--- src/rtl/mem_access_ctrl_pkg.sv ---
// Shared definitions for the MEM-stage data-memory access controller:
// FSM state encodings and the word-alignment check.
package mem_access_ctrl_pkg;

   typedef enum logic [1:0] {
      IDLE   = 2'd0,
      ACCESS = 2'd1,
      RESP   = 2'd2
   } state_t;

   localparam logic [1:0] ALIGN_MASK = 2'b11;

   function automatic logic is_word_aligned(input logic [1:0] addr_lsb);
      return (addr_lsb & ALIGN_MASK) == 2'b00;
   endfunction

endpackage

--- src/rtl/mem_access_ctrl.sv ---
// Converts a one-cycle load/store from the MEM stage into a req/ack bus
// transaction, stalling the pipeline until the access resolves.
module mem_access_ctrl
   import mem_access_ctrl_pkg::*;
#(
   parameter int ADDR_WIDTH = 32,
   parameter int DATA_WIDTH = 32,
   parameter int TIMEOUT    = 255
) (
   input  logic                  clk,
   input  logic                  reset,
   input  logic                  valid,
   input  logic                  memread,
   input  logic                  memwrite,
   input  logic [ADDR_WIDTH-1:0] addr,
   input  logic [DATA_WIDTH-1:0] wdata,
   output logic                  stall,
   output logic [DATA_WIDTH-1:0] rdata,
   output logic                  rdata_valid,
   output logic                  err,
   output logic                  mem_req,
   output logic                  mem_we,
   output logic [ADDR_WIDTH-1:0] mem_addr,
   output logic [DATA_WIDTH-1:0] mem_wdata,
   input  logic                  mem_ack,
   input  logic [DATA_WIDTH-1:0] mem_rdata
);

   localparam int               CNT_W   = $clog2(TIMEOUT + 1);
   localparam logic [CNT_W-1:0] CNT_MAX = CNT_W'(TIMEOUT);

   state_t                r_state;
   state_t                w_state_nxt;
   logic [CNT_W-1:0]      r_cnt;
   logic [CNT_W-1:0]      w_cnt_inc;
   logic [DATA_WIDTH-1:0] r_rdata;
   logic                  r_rdata_valid;
   logic                  r_err;
   logic                  r_mem_req;
   logic                  r_mem_we;
   logic [ADDR_WIDTH-1:0] r_mem_addr;
   logic [DATA_WIDTH-1:0] r_mem_wdata;
   logic                  w_req;
   logic                  w_conflict;
   logic                  w_misaligned;
   logic                  w_legal;
   logic                  w_timeout;
   logic                  w_stall;

   always_comb begin
      w_req        = valid & (memread | memwrite);
      w_conflict   = w_req & memread & memwrite;
      w_misaligned = w_req & ~is_word_aligned(addr[1:0]);
      w_legal      = w_req & ~w_conflict & ~w_misaligned;
      // Counter saturates at TIMEOUT; an ack in the final cycle beats the timeout.
      w_cnt_inc    = (r_cnt == CNT_MAX) ? r_cnt : r_cnt + 1'b1;
      w_timeout    = (r_state == ACCESS) & ~mem_ack & (w_cnt_inc == CNT_MAX);
   end

   always_comb begin
      w_state_nxt = r_state;
      w_stall     = 1'b0;
      case (r_state)
         IDLE: begin
            if (w_legal) begin
               w_stall     = 1'b1;
               w_state_nxt = ACCESS;
            end
         end
         ACCESS: begin
            w_stall = 1'b1;
            if (mem_ack || w_timeout) w_state_nxt = RESP;
         end
         RESP:    w_state_nxt = IDLE;
         default: w_state_nxt = IDLE;
      endcase
   end

   always_ff @(posedge clk) begin
      if (reset) begin
         r_state       <= IDLE;
         r_cnt         <= '0;
         r_rdata       <= '0;
         r_rdata_valid <= 1'b0;
         r_err         <= 1'b0;
         r_mem_req     <= 1'b0;
         r_mem_we      <= 1'b0;
         r_mem_addr    <= '0;
         r_mem_wdata   <= '0;
      end else begin
         r_state       <= w_state_nxt;
         r_rdata_valid <= 1'b0;
         r_err         <= 1'b0;
         case (r_state)
            IDLE: begin
               if (w_legal) begin
                  r_mem_req   <= 1'b1;
                  r_mem_we    <= memwrite;
                  r_mem_addr  <= addr;
                  r_mem_wdata <= wdata;
               end else if (w_conflict || w_misaligned) begin
                  r_err <= 1'b1;
               end
            end
            ACCESS: begin
               r_cnt <= w_cnt_inc;
               if (mem_ack) begin
                  r_mem_req     <= 1'b0;
                  r_rdata_valid <= 1'b1;
                  if (!r_mem_we) r_rdata <= mem_rdata;
               end else if (w_timeout) begin
                  r_mem_req <= 1'b0;
                  r_err     <= 1'b1;
               end
            end
            RESP:    r_cnt <= '0;
            default: r_cnt <= '0;
         endcase
      end
   end

   assign stall       = w_stall;
   assign rdata       = r_rdata;
   assign rdata_valid = r_rdata_valid;
   assign err         = r_err;
   assign mem_req     = r_mem_req;
   assign mem_we      = r_mem_we;
   assign mem_addr    = r_mem_addr;
   assign mem_wdata   = r_mem_wdata;

endmodule

--- config.mk ---
export PLATFORM = ihp-sg13g2
export DESIGN_NAME = mem_access_ctrl
export DESIGN_NICKNAME = d
export VERILOG_FILES = /design/src/rtl/mem_access_ctrl_pkg.sv /design/src/rtl/mem_access_ctrl.sv
export SDC_FILE = /design/constraint.sdc
export NUM_CORES = 1
export LEC_CHECK = 0
export ABC_AREA = 1
export BUFFER_PORTS_ARGS = -buffer_cell sg13g2_buf_2
export CORE_ASPECT_RATIO = 1.75
export CORE_MARGIN = 24
export CORE_UTILIZATION = 25
export DETAILED_ROUTE_END_ITERATION = 10
export SLEW_MARGIN = 20
export SYNTH_ARGS = -nofsm -noshare
export SYNTH_HDL_FRONTEND = slang
export SYNTH_SLANG_ARGS = --single-unit
--- constraint.sdc ---
create_clock -name clk -period 1.4 [get_ports clk]
set_input_delay 0 -clock clk [delete_from_list [all_inputs] [get_ports clk]]
set_output_delay 0 -clock clk [all_outputs]
set_load 0.01 [all_outputs]
==> summary.txt, run 1 <==
STA
  – Setup-failing EPs final: 0
  – Tightest Pin Transition: 0.191 ns
  – Clk_skew: 0.00831 ns
  – Fin Hold WS: 0.00363 ns
  – Max_slew headroom: 0.924
  – Max-slew violation count: 0
  – Max-fanout violation count: 1
  – Fmax achieved: 0.756 GHz
  – Post-route clock period utilization: 0.945
  – Fin. Hold Viols: 0
  – Fin Setup TNS: 0 ns
  – Final min period: 1.32 ns

Worst hold path
  – WHS Path Cells: 4
  – Min-delay src: reset
  – Worst hold path type: in2reg
  – Worst Hold End: mem_wdata[5]

Floorplan
  – Row count: 64
  – IO Pins: 203
  – Core area: 34000 um^2
  – Initial core utilization: 0.255
  – Die Span Y: 295 um
  – Die ar.: 55600 um^2
  – Die span in x: 189 um
  – TAP cells: 0

CTS
  – Max Root-Sink Buffers: 2
  – CTS Buf Count: 17
  – Clock transition at path regs: 0.03 ns
  – Root buffer cell: buf_8
  – CTS tree: built
  – H-Tree Depth: 4
  – Clk sink count: 110
  – Clock Latency Late Sink: 0.30 ns

Routing
  – Drt wl/cell: 24.3 um
  – DRT Metal2 WL: 13200 um
  – Vias/cell: 4.89
  – DRT Wirelength: 23700 um
  – Drt first-iter violations: 245
  – First-pass detailed-route iteration total: 4
  – Detailed-route DRC error count: 0
  – Vias: 4776
  – Metal3 wire len: 10000 um
  – Metal4 WL post-DR: 465 um
  – Antenna viol nets, final: 0

Worst setup path
  – Worst r2r path cells: 10
  – Setup CP Type: reg2reg
  – Required time worst endpoint: 1.57 ns
  – Critical R2R Capture: mem_req
  – CP endpoint kind: flip-flop
  – Delay-heaviest family, CP: simple AND/OR/NAND/NOR gates
  – Flop2flop setup slack: 0.08 ns
  – Most common cell on crit path: nand2_2
  – CP cell instances: nand3_1 -> nor3_2 -> nand4_1 -> nand2_1 -> nor2b_2 -> nand2_2 -> nand2_2 -> nand2_2 -> nand2_2 -> a21oi_2
  – CP startpoint kind: flip-flop
  – Worst Path Max Fanout: 5
  – WP buf/inv: 0
  – Slowest CP cell: dfrbpq_1
  – Max incr delay on CP: 0.23 ns
  – Reg-to-Reg Start: r_cnt[1]
  – Worst Path Arrival: 1.50 ns

Synthesis
  – Syn Area/Cell: 16.9 um^2
  – Synth cell types: 23
  – Synth Register Bits: 110
  – Sequential element share of the synthesized area: 0.621
  – Synthesized instance count: 514
  – Post-synthesis instance area: 8680 um^2
  – Ys Warns: 1

Global route
  – Initial antenna violation count: 0
  – Gr usage total: 0.0570
  – Largest net degree at the start of global routing: 17
  – Global route overflow: 0
  – Vias in the first global route: 4820
  – First-pass GRT wire length: 34700 um

Place
  – PortBufs: 202
  – DP Cell Count: 857
  – Routability cong.: 0.555
  – Post-DP HPWL: 18100 um

Pwr
  – Pwr Density: 548 nW/um^2
  – IR drop worst, VDD: 0.00889 V
  – Final Power: 0.00762 W
  – Leakage dissipation: 1360 nW

Layout
  – Final Non-Filler Cells: 976
  – Filler cells: 2068
  – Synthesis-to-layout area growth: 60.1%
  – # diodes: 0
  – Fin nets: 1078
  – Core Util, Final: 0.409
  – Share of layout cells above drive strength 1: 0.249

Run
  – Maxcap violations: 0

Outcome
  – Status: complete, but fails checks
  – Failing checks: max-fanout violations
[final cells by class]
class	count	area [um^2]	share of cell area
clock buffer	17	749	0.0539
tie	110	798	0.0574
timing repair buffer	367	3970	0.285
multi-input combinational	261	2390	0.172
sequential	110	5390	0.388
clock inverter	2	10.9	0.000783
inverter	109	593	0.0427
[report_power, final]
group	total, W	internal (W)	switching, W
Combinational	0.000590	0.000325	0.000265
Clock	0.00263	0.00172	0.000911
Sequential	0.00440	0.00437	0.0000281
Total	0.00762	0.00642	0.00120
[per-stage QoR]
| step | setup WS [ns] | instance area (um^2) |
|---|---|---|
| floorplan | 0.236 | 9470 |
| global placement | 0.137 | 11500 |
| detailed placement | 0.0775 | 11500 |
| CTS | 0.0739 | 13900 |
| global route | -0.00611 | 13900 |
| finish | 0.0774 | 13900 |
[tightest hold or removal path, cell delays in order]
cell and delay (ns):
buf_2 0.06, inv_1 0.12, o21ai_1 0.07, a21oi_1 0.03
[synthesized netlist by cell type]
cell      count  area, um^2
buf_2         6        54.4
buf_1        21         152
nor2_2        1        10.9
nand4_1       1        10.9
nor2b_1       2        18.1
nand2_2       6        65.3
nor2b_2       1        12.7
o21ai_1     101         916
nand2_1      14         102
tiehi         1        7.26
a21oi_2       1        14.5
nor3_2        3        49.0
dfrbpq_1    110        5390
buf_4         5        72.6
xnor2_1       2        29.0
inv_1       109         593
nand2b_1      2        18.1
a22oi_1       2        21.7
nor2_1       10        72.6
buf_8         1        23.6
and3_1        2        25.4
a21oi_1     105         953
nand3_1       8        72.6
[state kept, by name (all words and copies together) (netlist names)]
register     cells
rdata_valid      1
mem_req          1
rdata           32
err              1
mem_we           1
mem_wdata       32
mem_addr        32
r_cnt            8
r_state          2
[repair_timing]
item,CTS,global route
setup buffers,0,4
gates resized for setup,0,1
endpoints found under the setup margin,0,3
hold buffers,96,0
endpoints found under the hold margin,96,0
[logic make-up after synthesis]
group,Yosys count,share of synthesized area
AOI/OAI and AO/OA,209,0.219
xor gates and xnor gates,2,0.00334
buffers and inverters,142,0.103
DFF,110,0.621
other,1,0.000836
and+or+nand+nor,50,0.0527
[how the worst max path moves through the flow]
stage / start / end / slack, ns / cells past startpoint
after CTS: r_cnt[0] / mem_req / 0.07 / 11
after floorplan: r_cnt[1] / mem_req / 0.24 / 10
final: r_cnt[1] / mem_req / 0.08 / 10
after global routing: r_cnt[1] / mem_req / -0.006 / 10
after global placement: r_cnt[0] / mem_req / 0.14 / 11
after detailed placement: r_cnt[0] / mem_req / 0.08 / 11
[metal layers]
metal   track usage  vias up  share of wire
Metal1            -     2565              -
Metal2        0.152     2112           0.56
Metal4            0        2          0.020
Metal3       0.0842       97           0.42
Metal5            0        -        0.00017
[cells in the final DEF (no fill, tap or decap), types with 6 or more instances in the layout]
master | Yosys | routed
dlygate4sd3_1 | 0 | 96
nor2_1 | 10 | 10
o21ai_1 | 101 | 101
buf_16 | 0 | 16
nand2_1 | 14 | 14
buf_1 | 21 | 58
a21oi_1 | 105 | 105
nand3_1 | 8 | 8
dfrbpq_1 | 110 | 109
inv_1 | 109 | 111
nand2_2 | 6 | 6
buf_2 | 6 | 208
tiehi | 1 | 110
Note: power is estimated with default switching activity, not from simulation.
==> run 2: changes to the inputs <==
RECOVER_POWER = 25   (was not set)
==> summary.txt, run 2 (synthesis results as in run 1) <==
Floorplan
  – Die ar.: 55600 um^2 (unchanged)
  – Initial core utilization: 0.255 (unchanged)
  – IO Pins: 203 (unchanged)
  – Core area: 34000 um^2 (unchanged)
  – TAP cells: 0 (unchanged)
  – Die span in x: 189 um (unchanged)
  – Die Span Y: 295 um (unchanged)
  – Row count: 64 (unchanged)

Worst setup path
  – Required time worst endpoint: 1.58 ns (about the same)
  – Max incr delay on CP: 0.23 ns (about the same)
  – Most common cell on crit path: nand2_2
  – CP cell instances: nand3_1 -> nor3_2 -> nand4_1 -> nand2_1 -> nor2b_2 -> nand2_2 -> nand2_2 -> nand2_2 -> nand2_2 -> a21oi_2
  – CP endpoint kind: flip-flop
  – Flop2flop setup slack: 0.08 ns (about the same)
  – CP startpoint kind: flip-flop
  – Slowest CP cell: dfrbpq_1
  – Reg-to-Reg Start: r_cnt[1]
  – Setup CP Type: reg2reg
  – Worst Path Arrival: 1.49 ns (about the same)
  – Worst Path Max Fanout: 5 (unchanged)
  – Critical R2R Capture: mem_req
  – Worst r2r path cells: 10 (unchanged)

Global route
  – Global route overflow: 0 (unchanged)
  – Largest net degree at the start of global routing: 17 (unchanged)
  – Vias in the first global route: 4820 (unchanged)
  – Gr usage total: 0.0570 (unchanged)
  – First-pass GRT wire length: 34700 um (unchanged)
  – Initial antenna violation count: 0 (unchanged)

STA
  – Max-slew violation count: 0 (unchanged)
  – Fin. Hold Viols: 0 (unchanged)
  – Max_slew headroom: 0.925 (+0.00119)
  – Final min period: 1.32 ns (-0.00489 ns)
  – Clk_skew: 0.00827 ns (-0.0000382 ns)
  – Max-fanout violation count: 1 (unchanged)
  – Post-route clock period utilization: 0.941 (-0.00349)
  – Fmax achieved: 0.759 GHz (+0.37%)
  – Fin Setup TNS: 0 ns (unchanged)
  – Fin Hold WS: 0.00356 ns (-0.0000681 ns)
  – Setup-failing EPs final: 0 (unchanged)
  – Tightest Pin Transition: 0.188 ns (-0.00298 ns)

Routing
  – Antenna viol nets, final: 0 (unchanged)
  – Max layer used: Metal5
  – Detailed-route DRC error count: 0 (unchanged)
  – Drt wl/cell: 24.2 um (-0.15%)
  – Vias/cell: 4.88 (-0.38%)
  – Metal4 WL post-DR: 669 um (+44%)
  – Metal3 wire len: 10000 um (+0.17%)
  – Vias: 4758 (-0.38%)
  – Drt first-iter violations: 234 (-4.5%)
  – First-pass detailed-route iteration total: 4 (unchanged)
  – DRT Metal2 WL: 13000 um (-2.0%)
  – DRT Wirelength: 23700 um (-0.15%)

CTS
  – Root buffer cell: buf_8
  – Max Root-Sink Buffers: 2 (unchanged)
  – CTS tree: built
  – Clock Latency Late Sink: 0.30 ns (about the same)
  – CTS Buf Count: 17 (unchanged)
  – Clock transition at path regs: 0.03 ns (about the same)
  – H-Tree Depth: 4 (unchanged)
  – Clk sink count: 110 (unchanged)

Layout
  – # diodes: 0 (unchanged)
  – Commonest non-fill, non-tap cell in the layout: buf_2
  – Filler cells: 2107 (+1.9%)
  – Synthesis-to-layout area growth: 59.0%
  – Sequential Area: 5390 um^2 (unchanged)
  – Share of layout cells above drive strength 1: 0.196 (-0.0533)
  – Final Non-Filler Cells: 976 (unchanged)
  – Most frequent cells in the layout: buf_2 (156), inv_1 (111), tiehi (110), buf_1 (110), dfrbpq_1 (109)
  – Multi-input gate area: 2390 um^2 (unchanged)
  – Fin nets: 1078 (unchanged)

Run
  – Maxcap violations: 0 (unchanged)

Pwr
  – Pwr Density: 551 nW/um^2 (+0.50%)
  – IR drop worst, VDD: 0.00809 V (-9.0%)
  – Leakage dissipation: 1360 nW (-0.27%)

Place
  – DP Cell Count: 857 (unchanged)
  – PortBufs: 202 (unchanged)
  – Post-DP HPWL: 18100 um (unchanged)
  – Routability cong.: 0.555 (unchanged)

Outcome
  – Failing checks: max-fanout violations
  – Status: complete, but fails checks

Worst hold path
  – Worst Hold End: mem_wdata[5]
  – Min-delay src: reset
  – WHS Path Cells: 4 (unchanged)
  – Worst hold path type: in2reg
[run 2: metrics by stage]
stage / worst slack (ns) / power [W] / util / area, um^2
5_1_grt: -0.00611 / 0.00787 / 0.406 / 13800
3_3_place_gp: 0.137 / 0.00485 / 0.339 / 11500
4_1_cts: 0.0739 / 0.00770 / 0.407 / 13900
2_1_floorplan: 0.236 / 0.00462 / - / 9470
6_report: 0.0823 / 0.00761 / 0.406 / 13800
3_5_place_dp: 0.0775 / 0.00486 / 0.339 / 11500
[run 2: worst max-delay path by stage]
stage	start	endpoint	slack, ns
detailed placement	r_cnt[0]	mem_req	0.08
global route	r_cnt[1]	mem_req	-0.006
finish	r_cnt[1]	mem_req	0.08
global placement	r_cnt[0]	mem_req	0.14
CTS	r_cnt[0]	mem_req	0.07
floorplan	r_cnt[1]	mem_req	0.24
[run 2: final cells by class]
| type | instances | area share |
|---|---|---|
| Clock inverter | 2 | 0.000789 |
| Sequential cell | 110 | 0.390 |
| Multi-Input combinational cell | 261 | 0.173 |
| Tie cell | 110 | 0.0578 |
| Timing Repair Buffer | 367 | 0.280 |
| Clock buffer | 17 | 0.0543 |
| Inverter | 109 | 0.0430 |
[run 2: repair_timing]
item / 4_1_cts / 5_1_grt
gates resized for setup: 0 / 1
hold buffers: 96 / 0
setup endpoints to repair: 0 / 3
setup buffers: 0 / 4
endpoints found under the hold margin: 96 / 0
[run 2: layer usage]
metal / GRT usage / vias to the layer above
Metal2: 0.152 / 2092
Metal4: 0 / 4
Metal1: - / 2564
Metal3: 0.0842 / 98
Metal5: 0 / -
[run 2: critical path: cells and delay by family, from the launching register on]
kind | cells | cell delay, ns
AOI/OAI and AO/OA | 1 | 0.05
DFF | 1 | 0.23
and+or+nand+nor | 9 | 0.92
[run 2: power breakdown]
group	internal, W	switching [W]	total, W
logic	0.000317	0.000264	0.000581
registers	0.00437	0.0000275	0.00440
clock network	0.00172	0.000907	0.00262
total	0.00641	0.00120	0.00761
==> run 3: changes to the inputs <==
PLACE_DENSITY_LB_ADDON = 0.25   (was not set)
==> summary.txt, run 3 (synthesis results as in run 1) <==
Outcome
  – Status: complete, but fails checks
  – Failing checks: max-fanout violations

CTS
  – Clk sink count: 110 (unchanged)
  – H-Tree Depth: 4 (unchanged)
  – Clock transition at path regs: 0.03 ns (about the same)
  – CTS tree: built
  – CTS Buf Count: 17 (unchanged)
  – Root buffer cell: buf_8
  – Max Root-Sink Buffers: 2 (unchanged)
  – Clock Latency Late Sink: 0.30 ns (about the same)

Worst setup path
  – Worst Path Max Fanout: 5 (unchanged)
  – Required time worst endpoint: 1.58 ns (about the same)
  – CP startpoint kind: flip-flop
  – Critical R2R Capture: mem_req
  – Setup CP Type: reg2reg
  – Flop2flop setup slack: 0.1 ns (+0.02 ns)
  – Reg-to-Reg Start: r_cnt[0]
  – Worst Path Arrival: 1.48 ns (about the same)
  – Worst r2r path cells: 10 (unchanged)
  – CP endpoint kind: flip-flop

Run
  – Maxcap violations: 0 (unchanged)

Worst hold path
  – Worst Hold End: err
  – WHS Path Cells: 5 (+1)
  – Min-delay src: memread
  – Worst hold path type: in2reg

Floorplan
  – TAP cells: 0 (unchanged)
  – IO Pins: 203 (unchanged)
  – Row count: 64 (unchanged)
  – Core area: 34000 um^2 (unchanged)
  – Die Span Y: 295 um (unchanged)
  – Die ar.: 55600 um^2 (unchanged)
  – Die span in x: 189 um (unchanged)
  – Initial core utilization: 0.255 (unchanged)

Place
  – Routability cong.: 0.549 (-1.2%)
  – Post-DP HPWL: 18400 um (+1.8%)
  – PortBufs: 202 (unchanged)

STA
  – RSZ-0062 raised after global routing: no
  – Max-slew violation count: 0 (unchanged)
  – Fin Setup TNS: 0 ns (unchanged)
  – Clk_skew: 0.00427 ns (-0.00400 ns)
  – Max-fanout violation count: 1 (unchanged)
  – Tightest Pin Transition: 0.207 ns (+0.0186 ns)
  – Fmax achieved: 0.769 GHz (+1.3%)
  – Final min period: 1.30 ns (-0.0166 ns)
  – Max_slew headroom: 0.918 (-0.00742)
  – Post-route clock period utilization: 0.929 (-0.0118)
  – Fin. Hold Viols: 0 (unchanged)
  – Setup-failing EPs final: 0 (unchanged)

Layout
  – Share of layout cells above drive strength 1: 0.201 (+0.00572)
  – Synthesis-to-layout area growth: 60.4%
  – # diodes: 0 (unchanged)
  – Fin nets: 1090 (+1.1%)
  – Filler cells: 2148 (+1.9%)
  – Most frequent cells in the layout: buf_2 (161), buf_1 (113), inv_1 (111), tiehi (110), dfrbpq_1 (108)
  – Commonest non-fill, non-tap cell in the layout: buf_2
  – Core Util, Final: 0.409 (+0.00357)

Pwr
  – Leakage dissipation: 1340 nW (-1.2%)
  – Internal power: 0.00641 W (about the same)
  – IR drop worst, VDD: 0.00541 V (-33%)
  – Pwr Density: 546 nW/um^2 (-0.93%)
  – Clock Power Share: 0.345 (about the same)
  – Sequential power share: 0.579 (about the same)
  – Sw Pwr: 0.00119 W (-0.75%)
  – Switching portion of total power: 0.157 (-0.00108)
  – Final Power: 0.00760 W (about the same)
  – Combinational fraction of design power: 0.076 (about the same)

Global route
  – Global route overflow: 0 (unchanged)
  – Largest net degree at the start of global routing: 17 (unchanged)
  – First-pass GRT wire length: 34200 um (-1.5%)
  – Initial antenna violation count: 0 (unchanged)
  – Gr usage total: 0.0562 (-0.000807)
  – Vias in the first global route: 4773 (-0.98%)

Routing
  – Vias/cell: 4.65 (-4.5%)
  – Drt wl/cell: 23.5 um (-2.9%)
  – Vias: 4598 (-3.4%)
  – Drt first-iter violations: 205 (-12%)
  – First-pass detailed-route iteration total: 4 (unchanged)
  – Detailed-route DRC error count: 0 (unchanged)
  – DRT Metal2 WL: 12600 um (-2.9%)
  – DRT Wirelength: 23300 um (-1.7%)
  – Antenna viol nets, final: 0 (unchanged)
  – Metal4 WL post-DR: 274 um (-59%)
  – Metal3 wire len: 10400 um (+3.7%)
==> run 3: cell types whose count changed in the layout (fill, tap and decap cells not counted) <==
cell / before / now
buf_1: 110 / 113
buf_2: 156 / 161
buf_4: 3 / 6
buf_8: 3 / 2
dfrbpq_1: 109 / 108
dfrbpq_2: 1 / 2
dlygate4sd3_1: 96 / 98
==> run 3: through the flow <==
stage          area [um^2]  cells  hold WS (ns)  setup WS, ns
3_3_place_gp         11600    862         0.207         0.104
2_1_floorplan         9470    623        0.0901         0.236
4_1_cts              14000    981        0.0158        0.0596
3_5_place_dp         11600    864         0.202        0.0877
5_1_grt              13900    988        0.0378        0.0207
6_report             13900    988        0.0283        0.0989
==> run 3: repair_timing <==
| action | in CTS | in global routing |
|---|---|---|
| endpoints found under the setup margin | 0 | 1 |
| hold buffers | 98 | 0 |
| gates resized for setup | 0 | 2 |
| setup buffers | 0 | 7 |
| endpoints found under the hold margin | 99 | 0 |
==> run 3: how the worst max path moves through the flow <==
stage,start,to,slack (ns),cells after the start
after floorplan,r_cnt[1],mem_req,0.24,10
after global placement,r_cnt[1],mem_req,0.10,11
after detailed placement,r_cnt[1],mem_req,0.09,10
after CTS,r_cnt[1],mem_req,0.06,10
after global routing,r_cnt[0],mem_req,0.02,10
final,r_cnt[0],mem_req,0.1,10
==> run 3: layout make-up <==
cell class	count	area, um^2	share of cell area
tie cells	110	798	0.0573
inverters	109	593	0.0426
clock inverters	2	10.9	0.000782
multi-input cells	261	2390	0.172
flip-flops and latches	110	5390	0.387
clock buffers	17	749	0.0538
repair buffers	379	3990	0.287
==> run 3: power groups by stage <==
stage          sequential [W]  clock, W  combinational [W]
6_report              0.00440   0.00262           0.000579
3_3_place_gp          0.00444         0           0.000418
2_1_floorplan         0.00446         0           0.000163
3_5_place_dp          0.00444         0           0.000418
5_1_grt               0.00441   0.00283           0.000643
4_1_cts               0.00440   0.00273           0.000590
==> run 3: metal layers <==
| metal | vias to the layer above | GRT usage | part of all wire |
|---|---|---|---|
| Metal3 | 42 | 0.0869 | 0.45 |
| Metal4 | 0 | 0 | 0.012 |
| Metal1 | 2589 | - | - |
| Metal5 | - | 0 | 0 |
| Metal2 | 1967 | 0.144 | 0.54 |
==> run 3: critical path, cell delays in order (launching register included) <==
cell	delay (ns)
dfrbpq_2	0.21
nand3_1	0.16
nor3_2	0.16
nand4_1	0.19
nand2_1	0.09
nor2b_2	0.13
nand2_2	0.07
nand2_2	0.04
nand2_2	0.05
nand2_2	0.03
a21oi_2	0.04
